File: config.mk
export PLATFORM = asap7
export DESIGN_NAME = multicycle_control
export DESIGN_NICKNAME = d
export VERILOG_FILES = /design/src/rtl/multicycle_control_pkg.sv /design/src/rtl/multicycle_perf_counters.sv /design/src/rtl/multicycle_control.sv
export SDC_FILE = /design/constraint.sdc
export NUM_CORES = 1
export LEC_CHECK = 0
export BUFFER_PORTS_ARGS = -buffer_cell BUFx4_ASAP7_75t_R
export CAP_MARGIN = 20
export CORE_MARGIN = 0.5
export CORE_UTILIZATION = 46
export CORNER = TC
export CTS_CLUSTER_DIAMETER = 40
export DETAILED_ROUTE_END_ITERATION = 6
export GPL_ROUTABILITY_DRIVEN = 0
export PLACE_DENSITY = 0.9
export REMOVE_ABC_BUFFERS = 1
export SYNTH_ARGS = -nofsm -noshare
export SYNTH_HDL_FRONTEND = slang
export SYNTH_SLANG_ARGS = --single-unit
File: constraint.sdc
# times in ps, capacitances in fF
create_clock -name clk -period 530 [get_ports clk]
set_input_delay 53 -clock clk [delete_from_list [all_inputs] [get_ports clk]]
set_output_delay 53 -clock clk [all_outputs]
set_load 5 [all_outputs]
File: src/rtl/multicycle_control_pkg.sv
// Shared constants, state encoding and per-state control decode for the multicycle RV64 control FSM.
// Optional performance counters are built only when MULTICYCLE_PERF_EN is defined.
package multicycle_control_pkg;

    localparam logic [6:0] OP_RTYPE = 7'b0110011;
    localparam logic [6:0] OP_LD    = 7'b0000011;
    localparam logic [6:0] OP_SD    = 7'b0100011;
    localparam logic [6:0] OP_BEQ   = 7'b1100011;

    localparam logic [1:0] ALU_OP_ADD   = 2'b00;
    localparam logic [1:0] ALU_OP_SUB   = 2'b01;
    localparam logic [1:0] ALU_OP_FUNCT = 2'b10;

    localparam logic [1:0] SRC_A_PC   = 2'b00;
    localparam logic [1:0] SRC_A_RS1  = 2'b01;

    localparam logic [1:0] SRC_B_RS2  = 2'b00;
    localparam logic [1:0] SRC_B_FOUR = 2'b01;
    localparam logic [1:0] SRC_B_IMM  = 2'b10;

    typedef enum logic [3:0] {
        StIdle,
        StFetch,
        StDecode,
        StMemAdr,
        StMemRd,
        StMemWb,
        StMemWr,
        StExec,
        StAluWb,
        StBranch
    } state_e;

    // Purely state-decoded controls; pc_write/ir_write/illegal_op depend on inputs and live outside.
    typedef struct packed {
        logic       iord;
        logic       mem_read;
        logic       mem_write;
        logic       reg_write;
        logic       mem_to_reg;
        logic       pc_src;
        logic [1:0] alu_src_a;
        logic [1:0] alu_src_b;
        logic [1:0] alu_op;
    } ctrl_t;

    function automatic ctrl_t state_ctrl(input state_e st);
        ctrl_t c;
        c = '0;
        case (st)
            StFetch: begin
                c.mem_read  = 1'b1;
                c.iord      = 1'b0;
                c.alu_src_a = SRC_A_PC;
                c.alu_src_b = SRC_B_FOUR;
                c.alu_op    = ALU_OP_ADD;
            end
            StDecode: begin
                c.alu_src_a = SRC_A_PC;
                c.alu_src_b = SRC_B_IMM;
                c.alu_op    = ALU_OP_ADD;
            end
            StMemAdr: begin
                c.alu_src_a = SRC_A_RS1;
                c.alu_src_b = SRC_B_IMM;
                c.alu_op    = ALU_OP_ADD;
            end
            StMemRd: begin
                c.mem_read = 1'b1;
                c.iord     = 1'b1;
            end
            StMemWb: begin
                c.reg_write  = 1'b1;
                c.mem_to_reg = 1'b1;
            end
            StMemWr: begin
                c.mem_write = 1'b1;
                c.iord      = 1'b1;
            end
            StExec: begin
                c.alu_src_a = SRC_A_RS1;
                c.alu_src_b = SRC_B_RS2;
                c.alu_op    = ALU_OP_FUNCT;
            end
            StAluWb: begin
                c.reg_write  = 1'b1;
                c.mem_to_reg = 1'b0;
            end
            StBranch: begin
                c.alu_src_a = SRC_A_RS1;
                c.alu_src_b = SRC_B_RS2;
                c.alu_op    = ALU_OP_SUB;
                c.pc_src    = 1'b1;
            end
            default: c = '0;
        endcase
        return c;
    endfunction

endpackage

File: src/rtl/multicycle_perf_counters.sv
// Free-running cycle and retired-instruction counters; both wrap modulo 2^PERF_W.
// Instantiated by multicycle_control only when MULTICYCLE_PERF_EN is defined.
module multicycle_perf_counters #(
    parameter int unsigned PERF_W = 32
) (
    input  logic              clk_i,
    input  logic              rst_ni,
    input  logic              active_i,
    input  logic              retire_i,
    output logic [PERF_W-1:0] cycle_cnt_o,
    output logic [PERF_W-1:0] instr_cnt_o
);

    logic [PERF_W-1:0] cycle_cnt_q, cycle_cnt_d;
    logic [PERF_W-1:0] instr_cnt_q, instr_cnt_d;

    always_comb begin
        cycle_cnt_d = cycle_cnt_q;
        instr_cnt_d = instr_cnt_q;
        if (active_i) begin
            cycle_cnt_d = cycle_cnt_q + 1'b1;
        end
        if (retire_i) begin
            instr_cnt_d = instr_cnt_q + 1'b1;
        end
    end

    always_ff @(posedge clk_i or negedge rst_ni) begin
        if (!rst_ni) begin
            cycle_cnt_q <= '0;
            instr_cnt_q <= '0;
        end else begin
            cycle_cnt_q <= cycle_cnt_d;
            instr_cnt_q <= instr_cnt_d;
        end
    end

    assign cycle_cnt_o = cycle_cnt_q;
    assign instr_cnt_o = instr_cnt_q;

endmodule

File: src/rtl/multicycle_control.sv
// Main control FSM of the multicycle RV64 datapath (R-type, ld, sd, beq) with a memory-ready stall.
// Define MULTICYCLE_PERF_EN to build the cycle/instruction performance counters.
module multicycle_control
    import multicycle_control_pkg::*;
#(
    parameter int unsigned PERF_W = 32
) (
    input  logic              clk,
    input  logic              rst_n,
    input  logic [6:0]        opcode,
    input  logic              zero,
    input  logic              mem_ready,
    output logic              pc_write,
    output logic              ir_write,
    output logic              iord,
    output logic              mem_read,
    output logic              mem_write,
    output logic              reg_write,
    output logic              mem_to_reg,
    output logic              pc_src,
    output logic [1:0]        alu_src_a,
    output logic [1:0]        alu_src_b,
    output logic [1:0]        alu_op,
    output logic              illegal_op,
    output logic [PERF_W-1:0] cycle_cnt,
    output logic [PERF_W-1:0] instr_cnt
);

    state_e state_q, state_d;
    ctrl_t  ctrl_q;
    logic   illegal;

    always_comb begin
        state_d = state_q;
        illegal = 1'b0;
        case (state_q)
            StIdle:   state_d = StFetch;
            StFetch:  if (mem_ready) state_d = StDecode;
            StDecode: begin
                case (opcode)
                    OP_LD, OP_SD: state_d = StMemAdr;
                    OP_RTYPE:     state_d = StExec;
                    OP_BEQ:       state_d = StBranch;
                    default: begin
                        state_d = StFetch;
                        illegal = 1'b1;
                    end
                endcase
            end
            // IR is stable here, so re-decoding the opcode picks load vs store.
            StMemAdr: state_d = (opcode == OP_LD) ? StMemRd : StMemWr;
            StMemRd:  if (mem_ready) state_d = StMemWb;
            StMemWb:  state_d = StFetch;
            StMemWr:  if (mem_ready) state_d = StFetch;
            StExec:   state_d = StAluWb;
            StAluWb:  state_d = StFetch;
            StBranch: state_d = StFetch;
            default:  state_d = StIdle;
        endcase
    end

    // Controls are registered alongside the state so they are glitch-free for the whole state.
    always_ff @(posedge clk or negedge rst_n) begin
        if (!rst_n) begin
            state_q <= StIdle;
            ctrl_q  <= '0;
        end else begin
            state_q <= state_d;
            ctrl_q  <= state_ctrl(state_d);
        end
    end

    assign iord       = ctrl_q.iord;
    assign mem_read   = ctrl_q.mem_read;
    assign mem_write  = ctrl_q.mem_write;
    assign reg_write  = ctrl_q.reg_write;
    assign mem_to_reg = ctrl_q.mem_to_reg;
    assign pc_src     = ctrl_q.pc_src;
    assign alu_src_a  = ctrl_q.alu_src_a;
    assign alu_src_b  = ctrl_q.alu_src_b;
    assign alu_op     = ctrl_q.alu_op;

    assign ir_write   = (state_q == StFetch) && mem_ready;
    assign pc_write   = ((state_q == StFetch) && mem_ready) || ((state_q == StBranch) && zero);
    assign illegal_op = illegal;

`ifdef MULTICYCLE_PERF_EN
    logic retire;

    assign retire = (state_q == StMemWb) || (state_q == StAluWb) || (state_q == StBranch) ||
                    ((state_q == StMemWr) && mem_ready);

    multicycle_perf_counters #(
        .PERF_W(PERF_W)
    ) u_perf (
        .clk_i      (clk),
        .rst_ni     (rst_n),
        .active_i   (state_q != StIdle),
        .retire_i   (retire),
        .cycle_cnt_o(cycle_cnt),
        .instr_cnt_o(instr_cnt)
    );
`else
    assign cycle_cnt = '0;
    assign instr_cnt = '0;
`endif

endmodule

== After elaboration in Yosys (flattened, before gate mapping) ==
Cells that the tools add are included.

* Equal/unequal tests: 22
* Mux-type cells: 14
* Reduce and logical (&&, ||, !) cells: 9

{| class="wikitable"
|+ Operators by type and width
! kind !! number
|-
| equality test 4 x 3 -> 1 bit, second input constant || 8
|-
| case mux 4 bit (7 select lines) || 1
|-
| case mux 5 bit (5 select lines) || 1
|-
| equality test 4 x 2 -> 1 bit, second input constant || 4
|-
| equality test 4 bit, second input constant || 4
|-
| equality test 7 x 6 -> 1 bit, second input constant || 2
|-
| two-way mux 4 bit || 3
|-
| case mux 4 bit (3 select lines) || 1
|-
| equality test 4 x 1 -> 1 bit, second input constant || 2
|-
| OR reduction 4 bit || 2
|-
| equality test 7 x 2 -> 1 bit, second input constant || 1
|-
| equality test 7 bit, second input constant || 1
|-
| two-way mux 1 bit || 6
|-
| OR reduction 2 bit || 3
|-
| zero test 4 bit || 1
|-
| case mux 2 bit (2 select lines) || 1
|-
| logical AND 1 bit || 2
|-
| two-way mux 2 bit || 1
|-
| logical OR 1 bit || 1
|}

* Register bits after elaboration: 16
* Input bits: 11
* Output and inout port bits: 79
* Word-level logic and storage cells: 55

== Depth between registers and ports, before layout ==
Gate-level depths: netlist (run 1).

* Depth in word-level cells: 7
* Mapped depth: 7
* Mapped depth without buffers: 6

== Least setup slack after synthesis (run 1) ==
Ideal clock, no wire load.

* Kind: reg-to-reg
* Start point: register state_q[3]
* End point: register ctrl_q, in the netlist mem_read
* Setup time: 8.3 ps
* Arrival time: 245.4 ps
* Required time: 521.7 ps
* Slack: 276.2 ps
* Stages on the path, launching flop included: 6
* Buffers on the path: 0
* Period minus slack after synthesis: 253.8 ps
* Path through: DFFASRHQNx1 > NAND2x2 > OR5x2 > OA221x2 > AND2x2 > OA21x2

* Word-level cells in the longest chain between the ends: 6
* Elaborated cells on any way between the ends: 19
* Those cells by class: 11 x eq/ne; 5 x mux; 3 x reduce/logical

{| class="wikitable"
|+ Ends and longest elaborated chain
! what !! RTL line !! source
|-
| start, declared || multicycle_control.sv:29 || <nowiki>state_e state_q, state_d;</nowiki>
|-
| start signal, assigned || multicycle_control.sv:65 || <nowiki>state_q <= StIdle;</nowiki>
|-
| start signal, assigned || multicycle_control.sv:68 || <nowiki>state_q <= state_d;</nowiki>
|-
| equality test 4 bit, or another cell as far along || multicycle_control.sv:36 || <nowiki>case (state_q)</nowiki>
|-
| OR reduction 4 bit (no source line) || n/a ||
|-
| case mux 4 bit (7 select lines) * || multicycle_control.sv:36 ||
|-
| equality test 4 x 3 -> 1 bit / equality test 4 x 1 -> 1 bit (equally long branches) || multicycle_control_pkg.sv:50 || <nowiki>case (st)</nowiki>
|-
| OR reduction 2 bit (no source line) * || n/a ||
|-
| two-way mux 1 bit * || multicycle_control_pkg.sv:50 ||
|-
| end signal, assigned || multicycle_control.sv:69 || <nowiki>ctrl_q <= state_ctrl(state_d);</nowiki>
|-
| end, declared || multicycle_control.sv:30 || <nowiki>ctrl_t ctrl_q;</nowiki>
|}

Every way passes the cells marked *; elsewhere a longest branch is shown, timed or not.

== Worst setup path in the final report (run 1) ==
* Start point: register state_q[3]
* End point: output port ir_write

* Word-level cells in the longest chain between the ends: 2

{| class="wikitable"
|+ Ends and longest elaborated chain
! what !! RTL line !! source
|-
| equality test 4 x 1 -> 1 bit || multicycle_control.sv:83 || <nowiki>assign ir_write = (state_q == StFetch) && mem_ready;</nowiki>
|-
| logical AND 1 bit || multicycle_control.sv:83 ||
|-
| end, declared || multicycle_control.sv:14 || <nowiki>output logic ir_write,</nowiki>
|}

No other way between the ends.

==> qor_table.md, run 1 <==
| Step | Result | Reported |
| --- | --- | --- |
| yosys | Post-Syn Instances | 153 |
| sta | Slew Limit Fails | 0 |
| clocking | Number of hold buffers added after cts | 0 |
| power | Clock power frac | 9.5% |
| placed design | Instance count after placement with tap cells included | 228 |
| critical path | Critical-path cell list | INVx1 > OR4x2 > INVx1 > BUFx4 |
| layout | Fraction of layout cells with a size suffix above 1 | 26.98% |
| critical path | Worst reg2reg startpoint | state_q[0]$_DFF_PN0_ |
| critical path | Class of the most critical setup path | flop to output pin |
| layout | Synth-to-Final Area Change | 13.55% |
| yosys | Count of cell types in the netlist | 30 |
| critical path | Register-to-Register Path Depth | 6 |
| floorplan | DIE AREA | 48.48 µm² |
| power | Leakage Power | 11.38 nW |
| critical path | Crit path buffers/inverters | 3 |
| clocking | H-Tree Depth | 1 |
| floorplan | Row count | 21 |
| layout | Net count of the finished layout | 202 |
| detailed routing | Starting DRT DRC Count | 19 |
| yosys | Area contributors post-synth | DFFASRHQNx1 (32%), BUFx2 (29%), INVx1 (5.9%) |
| clocking | Clock transition at path regs | 23 ps |
| clocking | Count of clock tree sinks | 14 |
| floorplan | Placeable core region | 33.37 µm² |
| critical path | Most frequent cell on the critical path | INVx1 |
| clocking | Clock Tree Root | BUFx2 |
| sta | Count of final setup violators | 0 |
| critical path | Slack of the worst reg-to-reg path | 254 ps |
| clocking | Number of buffers added by the clock tree synthesis step | 3 |
| detailed routing | DRC violation count after routing | 0 |
| flow run | Max-capacitance violation count | 0 |
| sta | Final worst setup slack | 226.0 ps |
| sta | Worst-case hold slack | 10.16 ps |
| layout | Number of flip-flops under the largest register name | 4 |
| critical path | Startpoint kind of the worst setup timing path | flop |
| power | Portion of total power attributed to combinational logic | 60.4% |
| sta | Final Hold Viols | 0 |
| power | Peak ir drop on the vdd network | 0.004025 V |
| floorplan | I/O pin count | 90 |
| clocking | Clock tree from TritonCTS | done |
| critical path | Data arrival, critical path | 251 ps |
| detailed routing | Drt via density | 4.671 |
| placed design | Total placed instance area | 18.36 µm² |
| status | Result of the run | completed |
| sta | Setup TNS after final layout | 0 ps |
| yosys | Mean area per synthesized cell | 0.1069 µm² |
| power | Int Power | 0.08251 mW |
| layout | Biggest register | state_q |
| layout | Count of fill cells added during filler insertion | 197 |
| global routing | Global route overflow | 0 |
| yosys | Share of the synthesized area in the top cell type | 32.44% |
| critical path | Start point of the critical path | state_q[3]$_DFF_PN0_ |
| power | Switching pwr | 0.07444 mW |
| yosys | Library cell with the largest summed area after synthesis | DFFASRHQNx1 |
| sta | Worst slew pin tran | 83.19 ps |
| global routing | Vias in the first global route | 1068 |
| floorplan | Die height | 6.963 µm |
| global routing | Total track usage | 6.164% |
| power | Flop pwr share | 30.1% |
| layout | Flip-flop and latch area | 5.307 µm² |
| sta | Relative max-transition margin | 74.00% |
| critical path | Top delay family on crit path | flip-flops |
| layout | Fin cells | 231 |
| placed design | Sum of net half-perimeters after detailed placement | 206.8 µm |
| layout | Post-route cell area | 18.57 µm² |
| clocking | Post-CTS resize count | 0 |
| sta | Post-layout minimum cycle time | 304.0 ps |
| detailed routing | Count of vias placed by the detailed router | 1079 |
| sta | Clk_skew | 2.641 ps |
| detailed routing | Total wire length after detailed routing | 234 µm |
| global routing | Pin count of the biggest net entering global routing | 15 |
| floorplan | Initial cell density of the core | 49.02% |
| placed design | Setup WS pre-CTS | 257.9 ps |
| floorplan | Die Span X | 6.963 µm |
| layout | Final design utilization | 55.66% |
| global routing | Wire length of the first global-routing pass | 395 µm |
| sta | Ratio of final minimum period to clock period | 57.35% |
| power | Switching part of the total | 47.43% |
| worst hold path | HP Class | primary input to asynchronous set/reset pin |
| detailed routing | Total iterations of the first detailed-routing run | 2 |
| yosys | Sequential fraction of the synthesis area | 32.44% |
| critical path | Crit-path max FO | 7 |
| yosys | Synth Warn # | 1 |
| detailed routing | Count of antenna-violating nets left after detailed routing | 0 |
| layout | Area used by multi-input combinational logic | 4.841 µm² |
| critical path | Req. time, crit path | 477 ps |
| sta | Unrepaired setup endpoints after global routing | false |
| detailed routing | Drt wl/cell | 1.013 µm |
| clocking | Clock Tree Buf Depth | 2 |
| critical path | Endpoint of the most critical register-to-register path | alu_src_b[1]$_DFF_PN0_ |
| layout | Number of antenna diodes | 0 |
| clocking | Post-CTS setup buffers | 0 |
| clocking | Later-pin clock latency in the skew report | 41 ps |
| yosys | Netlist area before placement | 16.36 µm² |
| critical path | Stage delay of the slowest cell on the critical path | 86 ps |
| placed design | Number of buffer cells added on primary ports | 24 |
| critical path | Slowest cell on crit path | DFFASRHQNx1 |
| yosys | Total of flip-flops plus latches after synthesis | 14 |
| sta | Fmax | 3290 MHz |
| critical path | Critical Path Sink Type | output pin |
| power | Post-route total power | 0.1570 mW |
| power | Power per Cell Area | 8450 nW/µm² |
## kinds of logic after synthesis
group | count (synthesis) | share of synthesized area, %
XOR/XNOR | 1 | 0.9804
AND/OR/NAND/NOR | 29 | 18.36
AO/OA/AOI/OAI | 14 | 9.447
flip-flops | 14 | 32.44
buffers and inverters | 92 | 37.43
adder cells (fa/ha/maj) | 1 | 0.8021
other | 2 | 0.5348
## worst max path at each step
stage / to / slack (ps) / cells after the start
2_1_floorplan: mem_read$_DFF_PN0_ / 268 / 5
3_3_place_gp: mem_read$_DFF_PN0_ / 261 / 5
3_5_place_dp: mem_read$_DFF_PN0_ / 258 / 5
4_1_cts: ir_write / 225 / 4
5_1_grt: ir_write / 216 / 4
6_report: ir_write / 226 / 4
## cell type report
type	count	area share [%]
clock buffers	3	1.177
multi-input cells	45	26.06
tie cells	79	18.60
inverters	24	5.808
repair buffers	24	13.19
well taps	42	6.593
flip-flops and latches	14	28.57
## metal layers
metal | GRT usage, % | vias up | routed length (µm)
M4 | 3.436 | 54 | 31
M1 | - | 407 | -
M6 | 0 | 0 | 0
M3 | 10.61 | 131 | 97
M7 | 0 | - | 0
M5 | 6.835 | 0 | 35
M2 | 10.38 | 487 | 68
## synth_stat cells (all sizes together)
library cell,count
OA21,4
OR3,3
OR4,3
AND3,1
AOI21,2
BUF,68
OR5,2
TIELO,1
XOR2,1
AO32,1
NAND2,6
AND4,3
AND5,2
AND2,5
NOR2,1
OR2,2
MAJ,1
NAND3,1
OA221,1
INV,24
DFFASRHQN,14
AO21,5
TIEHI,1
OA211,1
## power groups by stage
stage / logic, mW / registers [mW] / clock network, mW
floorplan: 0.0746 / 0.0467 / 0
CTS: 0.0948 / 0.0471 / 0.0152
detailed placement: 0.0946 / 0.0479 / 0
global placement: 0.0941 / 0.0477 / 0
global route: 0.0983 / 0.0479 / 0.0160
finish: 0.0948 / 0.0472 / 0.0149
## layout by cell type (no fill, tap or decap), drive strengths merged, types with 2 or more instances in the layout
master and n:
OR2 2, AND5 2, TIELO 65, OR3 3
DFFASRHQN 14, OR4 3, AOI21 2, AO21 5
OA21 4, AND4 3, NAND2 6, TIEHI 14
OR5 2, INV 24, BUF 27, AND2 5
Power figures use the tool's default switching activity.
==> run 2: changes to the inputs <==
--- a/config.mk
+++ b/config.mk
@@ -8,12 +8,12 @@
 export BUFFER_PORTS_ARGS = -buffer_cell BUFx4_ASAP7_75t_R
 export CAP_MARGIN = 20
 export CORE_MARGIN = 0.5
-export CORE_UTILIZATION = 46
+export CORE_UTILIZATION = 39
 export CORNER = TC
 export CTS_CLUSTER_DIAMETER = 40
 export DETAILED_ROUTE_END_ITERATION = 6
 export GPL_ROUTABILITY_DRIVEN = 0
-export PLACE_DENSITY = 0.9
+export PLACE_DENSITY = 0.82
 export REMOVE_ABC_BUFFERS = 1
 export SYNTH_ARGS = -nofsm -noshare
 export SYNTH_HDL_FRONTEND = slang
==> constraint.sdc (replaced) <==
# times in ps, capacitances in fF
create_clock -name clk -period 255 [get_ports clk]
set_input_delay 25.5 -clock clk [delete_from_list [all_inputs] [get_ports clk]]
set_output_delay 25.5 -clock clk [all_outputs]
set_load 5 [all_outputs]
==> qor_table.md, run 2 (synthesis results as in run 1) <==
| Step | Result | Reported | Delta |
| --- | --- | --- | --- |
| floorplan | DIE AREA | 55.89 µm² | +15% |
| sta | Final Hold Viols | 0 | unchanged |
| detailed routing | Starting DRT DRC Count | 4 | -15 |
| floorplan | Die Span X | 7.476 µm | +7.4% |
| sta | Ratio of final minimum period to clock period | 103.0% |  |
| critical path | Crit-path max FO | 4 | -3 |
| global routing | Pin count of the biggest net entering global routing | 15 | unchanged |
| floorplan | Initial cell density of the core | 40.99% | -8.0 points |
| sta | Unrepaired setup endpoints after global routing | true |  |
| critical path | Req. time, crit path | 281 ps | -196 ps |
| critical path | Class of the most critical setup path | flop to flop |  |
| flow run | Max-capacitance violation count | 0 | unchanged |
| global routing | Wire length of the first global-routing pass | 466 µm | +18% |
| clocking | Clock transition at path regs | 26 ps | +3 ps |
| power | Peak ir drop on the vdd network | 0.005228 V | +30% |
| status | Failing checks | negative setup slack |  |
| detailed routing | Drt via density | 4.698 | +0.57% |
| global routing | Vias in the first global route | 1152 | +7.9% |
| detailed routing | Total length of routed M4 wires | 30 µm | -3.2% |
| critical path | Crit path buffers/inverters | 2 | -1 |
| detailed routing | Total wire length after detailed routing | 280 µm | +20% |
| floorplan | Die height | 7.476 µm | +7.4% |
| critical path | Critical-path cell list | BUFx3 > NAND2x2 > OR5x2 > BUFx6f > NOR2x2 > OA21x2 > OA21x2 |  |
| detailed routing | DRT M2 WL | 88 µm | +29% |
| detailed routing | DRC violation count after routing | 0 | unchanged |
| layout | Net count of the finished layout | 214 | +5.9% |
| layout | Biggest register | state_q |  |
| critical path | Most frequent cell on the critical path | OA21x2 |  |
| detailed routing | Drt wl/cell | 1.129 µm | +11% |
| layout | Number of flip-flops under the largest register name | 4 | unchanged |
| worst hold path | HP Class | primary input to flop |  |
| sta | Clk_skew | 3.678 ps | +1.038 ps |
| critical path | Critical Path Sink Type | flop |  |
| layout | Most common cell after layout, fill and taps aside | TIELOx1 |  |
| sta | Fmax | 3808 MHz |  |
| layout | Top library cells by usage in the layout, fill and taps aside | TIELOx1 (65), BUFx4 (22), INVx1 (21), DFFASRHQNx1 (14), TIEHIx1 (14) |  |
| layout | Post-route cell area | 20.19 µm² | +8.7% |
| power | Power per Cell Area | 18330 nW/µm² | +120% |
| clocking | Count of clock tree sinks | 14 | unchanged |
| placed design | Sum of net half-perimeters after detailed placement | 226.7 µm | +9.6% |
| layout | Fraction of layout cells with a size suffix above 1 | 32.18% | +5.2 points |
| detailed routing | Count of vias placed by the detailed router | 1165 | +8.0% |
| floorplan | Placeable core region | 39.91 µm² | +20% |
| clocking | H-Tree Depth | 1 | unchanged |
| global routing | Total track usage | 6.357% | +0.19 points |
| sta | Worst slew pin tran | 60.54 ps | -22.65 ps |
| floorplan | I/O pin count | 90 | unchanged |
| clocking | Clock Tree Root | BUFx2 |  |
| detailed routing | Count of antenna-violating nets left after detailed routing | 0 | unchanged |
| layout | Synth-to-Final Area Change | 23.44% |  |
| sta | Relative max-transition margin | 81.08% | +7.1 points |
| layout | Number of antenna diodes | 0 | unchanged |
| clocking | Number of buffers added by the clock tree synthesis step | 3 | unchanged |
| detailed routing | Total iterations of the first detailed-routing run | 2 | unchanged |
| power | Leakage Power | 14.08 nW | +24% |
| floorplan | Row count | 23 | +9.5% |
| placed design | Total placed instance area | 18.91 µm² | +3.0% |
| clocking | Clock tree from TritonCTS | done |  |
| critical path | Top delay family on crit path | simple AND/OR/NAND/NOR gates |  |
| sta | Slew Limit Fails | 0 | unchanged |
| placed design | Number of buffer cells added on primary ports | 24 | unchanged |
| sta | Post-layout minimum cycle time | 262.6 ps |  |
| sta | Count of final setup violators | 1 | +1 |
| critical path | Data arrival, critical path | 288 ps | +37 ps |
| power | Post-route total power | 0.3702 mW | +140% |
| sta | Final worst setup slack | -7.592 ps | -233.6 ps |
| critical path | Slowest cell on crit path | DFFASRHQNx1 |  |
| status | Result of the run | finished with violations |  |
| clocking | Clock Tree Buf Depth | 2 | unchanged |
| critical path | Startpoint kind of the worst setup timing path | flop |  |
| clocking | Later-pin clock latency in the skew report | 43 ps | about the same |
| critical path | Stage delay of the slowest cell on the critical path | 69 ps | -16 ps |
| sta | Worst-case hold slack | 15.97 ps | +5.810 ps |
| global routing | Global route overflow | 0 | unchanged |
| detailed routing | DR WL M3 | 125 µm | +29% |
-- run 2: final timing paths --
check | start | end | slack, ps | depth (start not counted)
min | opcode[4] | pc_src$_DFF_PN0_ | 16 | 3
max reg2reg | state_q[3]$_DFF_PN0_ | mem_read$_DFF_PN0_ | -8 | 7
min reg2reg | state_q[2]$_DFF_PN0_ | mem_to_reg$_DFF_PN0_ | 88 | 2
max | state_q[3]$_DFF_PN0_ | mem_read$_DFF_PN0_ | -8 | 7
max in group asynchronous | rst_n | reg_write$_DFF_PN0_ | 215 | 3
min in group asynchronous | rst_n | alu_src_b[1]$_DFF_PN0_ | 19 | 3
-- run 2: routing by layer --
metal  GRT usage, %  vias up  part of all wire (%)
M6                0        0                     0
M7                0        -                     0
M5            5.517        0                    13
M4            2.583       54                    11
M2            11.68      557                    31
M1                -      432                     -
M3            11.85      122                    45
-- run 2: stage by stage --
step	util, %	setup WS (ps)	setup TNS [ps]	cells
finish	50.60	-7.592	-7.592	248
global placement	47.39	9.475	0	237
detailed placement	47.39	4.533	0	237
CTS	50.20	-5.088	-6.449	248
floorplan	-	-7.176	-16.23	162
global route	50.60	-12.98	-29.61	248
-- run 2: repair_timing --
| item | in CTS | in global routing |
|---|---|---|
| setup buffers | 5 | 0 |
| setup endpoints to repair | 4 | 6 |
| gates resized for setup | 4 | 4 |
| endpoints found under the hold margin | 14 | 0 |
| hold buffers | 2 | 0 |
| pin swaps | 3 | 1 |
| gates cloned | 0 | 0 |
-- run 2: area by class of cell --
class / instances / area (µm²)
inverters: 24 / 1.094
well taps: 46 / 1.341
clock buffers: 4 / 0.3937
flip-flops and latches: 14 / 5.307
fillers: 242 / 19.71
tie cells: 79 / 3.455
repair buffers: 36 / 3.587
multi-input cells: 45 / 5.016
-- run 2: report_power, final --
part | switching [mW] | internal (mW) | leakage (nW)
sequential | 0.0108 | 0.0772 | 2.16
clock | 0.0207 | 0.0251 | 0.443
combinational | 0.135 | 0.101 | 11.5
total | 0.166 | 0.204 | 14.1
-- run 2: worst reg2reg max path, stage delays in order (launching register included) --
cell         delay [ps]
DFFASRHQNx1          69
BUFx3                27
NAND2x2               9
OR5x2                61
BUFx6f               24
NOR2x2               11
OA21x2               23
OA21x2               21
==> run 3: changes to the inputs <==
--- a/config.mk
+++ b/config.mk
@@ -5,8 +5,9 @@
 export SDC_FILE = /design/constraint.sdc
 export NUM_CORES = 1
 export LEC_CHECK = 0
-export BUFFER_PORTS_ARGS = -buffer_cell BUFx4_ASAP7_75t_R
+export BUFFER_PORTS_ARGS = -buffer_cell BUFx2_ASAP7_75t_R
 export CAP_MARGIN = 20
+export CORE_ASPECT_RATIO = 1.5
 export CORE_MARGIN = 0.5
 export CORE_UTILIZATION = 39
 export CORNER = TC
==> qor_table.md, run 3 (synthesis results as in run 1) <==
| Step | Result | Reported | Delta |
| --- | --- | --- | --- |
| status | Result of the run | finished with violations |  |
| status | Failing checks | negative setup slack |  |
| layout | Biggest register | state_q |  |
| sta | Worst slew pin tran | 60.41 ps | -0.1261 ps |
| clocking | Count of clock tree sinks | 14 | unchanged |
| critical path | Data arrival, critical path | 287 ps | about the same |
| sta | Count of final setup violators | 1 | unchanged |
| detailed routing | Drt wl/cell | 1.030 µm | -8.7% |
| clocking | Later-pin clock latency in the skew report | 42 ps | about the same |
| placed design | Number of buffer cells added on primary ports | 24 | unchanged |
| critical path | Class of the most critical setup path | flop to flop |  |
| critical path | Crit-path max FO | 5 | +1 |
| sta | Clk_skew | 2.863 ps | -0.8146 ps |
| layout | Count of fill cells added during filler insertion | 246 | +1.7% |
| placed design | Sum of net half-perimeters after detailed placement | 227.7 µm | +0.44% |
| sta | Final worst setup slack | -3.472 ps | +4.120 ps |
| detailed routing | Count of vias placed by the detailed router | 1138 | -2.3% |
| floorplan | Initial cell density of the core | 39.89% | -1.1 points |
| placed design | Total placed instance area | 18.62 µm² | -1.5% |
| layout | Number of flip-flops under the largest register name | 4 | unchanged |
| sta | Ratio of final minimum period to clock period | 101.4% | -1.6 points |
| global routing | Vias in the first global route | 1130 | -1.9% |
| layout | Post-route cell area | 20.15 µm² | -0.22% |
| detailed routing | Count of antenna-violating nets left after detailed routing | 0 | unchanged |
| layout | Most common cell after layout, fill and taps aside | TIELOx1 |  |
| worst hold path | HP Class | primary input to asynchronous set/reset pin |  |
| sta | Final Hold Viols | 0 | unchanged |
| detailed routing | DRT M2 WL | 73 µm | -17% |
| layout | Fin cells | 264 | +6.5% |
| detailed routing | Drt via density | 4.311 | -8.2% |
| detailed routing | Total wire length after detailed routing | 272 µm | -2.9% |
| clocking | Clock Tree Root | BUFx2 |  |
| floorplan | DIE AREA | 56.16 µm² | +0.49% |
| detailed routing | DRC violation count after routing | 0 | unchanged |
| floorplan | Die height | 8.932 µm | +19% |
| clocking | Clock tree from TritonCTS | done |  |
| layout | Top library cells by usage in the layout, fill and taps aside | TIELOx1 (65), BUFx2 (27), INVx1 (21) |  |
| power | Peak ir drop on the vdd network | 0.008863 V | +70% |
| critical path | Startpoint kind of the worst setup timing path | flop |  |
| clocking | H-Tree Depth | 1 | unchanged |
| critical path | Critical Path Sink Type | flop |  |
| detailed routing | Total length of routed M4 wires | 40 µm | +33% |
| global routing | Pin count of the biggest net entering global routing | 15 | unchanged |
| layout | Fraction of layout cells with a size suffix above 1 | 33.50% | +1.3 points |
| flow run | Max-capacitance violation count | 0 | unchanged |
| critical path | Endpoint of the most critical register-to-register path | mem_read$_DFF_PN0_ |  |
| sta | Post-layout minimum cycle time | 258.5 ps | -4.120 ps |
| detailed routing | Total iterations of the first detailed-routing run | 2 | unchanged |
| layout | Synth-to-Final Area Change | 23.17% |  |
| power | Power per Cell Area | 18340 nW/µm² | about the same |
| floorplan | Row count | 29 | +26% |
| detailed routing | Starting DRT DRC Count | 22 | +18 |
| floorplan | Placeable core region | 41.01 µm² | +2.8% |
| floorplan | I/O pin count | 90 | unchanged |
| global routing | Wire length of the first global-routing pass | 444 µm | -4.7% |
| placed design | Instance count after placement with tap cells included | 249 | +5.1% |
| global routing | Total track usage | 6.146% | -0.21 points |
| critical path | Req. time, crit path | 284 ps | +3 ps |
| sta | Worst-case hold slack | 12.28 ps | -3.683 ps |
| sta | Fmax | 3869 MHz | +1.6% |
| layout | Number of antenna diodes | 0 | unchanged |
| critical path | Register-to-Register Path Depth | 7 | unchanged |
| global routing | Global route overflow | 0 | unchanged |
| layout | Net count of the finished layout | 218 | +1.9% |
| sta | Relative max-transition margin | 81.12% | about the same |
| sta | Setup TNS after final layout | -3.472 ps | +4.120 ps |
| clocking | Clock Tree Buf Depth | 2 | unchanged |
| sta | Slew Limit Fails | 0 | unchanged |
| power | Leakage Power | 12.79 nW | -9.2% |
| clocking | Number of buffers added by the clock tree synthesis step | 3 | unchanged |
| power | Post-route total power | 0.3695 mW | -0.20% |
| critical path | Slack of the worst reg-to-reg path | -3 ps | +4 ps |
| sta | Unrepaired setup endpoints after global routing | true |  |
| clocking | Clock transition at path regs | 26 ps | about the same |
| floorplan | Die Span X | 6.288 µm | -16% |
| critical path | Worst reg2reg startpoint | state_q[2]$_DFF_PN0_ |  |
| detailed routing | DR WL M3 | 134 µm | +7.2% |
## run 3: changes by cell type in the layout (fill, tap and decap cells not counted)
cell    before  now
AND2x2       2    3
AND2x4       3    2
BUFx2        5   27
BUFx3        9   14
BUFx4       22    0
BUFx6f       2    1
INVx2        3    2
INVx3        0    1
## run 3: through the flow
| step | worst slack, ps | util [%] |
|---|---|---|
| after global routing | -8.076 | 49.13 |
| after CTS | -6.313 | 47.99 |
| after global placement | 9.428 | 45.40 |
| after floorplan | -7.176 | - |
| after detailed placement | 5.577 | 45.40 |
| final | -3.472 | 49.13 |
## run 3: worst max-delay path: stages, from the launching register on
cell and delay [ps]:
DFFASRHQNx1 66, BUFx3 24, INVx3 9, OR5x2 63, BUFx3 26, NOR2x2 12, OA21x2 24, OA21x2 20
## run 3: what timing repair did
| action | in CTS | in global routing |
|---|---|---|
| setup buffers | 5 | 4 |
| hold buffers | 2 | 0 |
| pin swaps | 4 | 3 |
| setup endpoints to repair | 2 | 5 |
| hold endpoints to repair | 14 | 0 |
| gates resized for setup | 3 | 4 |
## run 3: how the worst max path moves through the flow
stage                                    start                  to  slack [ps]  cells past startpoint
after detailed placement  state_q[3]$_DFF_PN0_  mem_read$_DFF_PN0_           6                      6
final                     state_q[2]$_DFF_PN0_  mem_read$_DFF_PN0_          -3                      7
after global routing      state_q[2]$_DFF_PN0_  mem_read$_DFF_PN0_          -8                      7
after global placement    state_q[3]$_DFF_PN0_  mem_read$_DFF_PN0_           9                      6
after CTS                 state_q[3]$_DFF_PN0_  mem_read$_DFF_PN0_          -6                      7
after floorplan           state_q[0]$_DFF_PN0_  mem_read$_DFF_PN0_          -7                      5
## run 3: power by group
group	internal (mW)	total, mW	switching, mW
clock	0.0251	0.0458	0.0207
sequential	0.0772	0.0854	0.00820
combinational	0.100	0.238	0.138
## run 3: routing by layer
metal / up-vias / share of wire, % / global-route usage [%]
M7: - / 0 / 0
M6: 0 / 0 / 0
M5: 0 / 8.5 / 4.404
M4: 35 / 15 / 3.423
M3: 115 / 49 / 12.42
M2: 548 / 27 / 9.932
M1: 440 / - / -
## run 3: final cells by class
| type | instances | area (µm²) | area share, % |
|---|---|---|---|
| clock buffers | 4 | 0.3937 | 1.954 |
| repair buffers | 40 | 3.237 | 16.06 |
| tie cells | 79 | 3.455 | 17.15 |
| inverters | 24 | 1.108 | 5.499 |
| flip-flops and latches | 14 | 5.307 | 26.34 |
| multi-input cells | 45 | 4.957 | 24.60 |
| well taps | 58 | 1.691 | 8.394 |
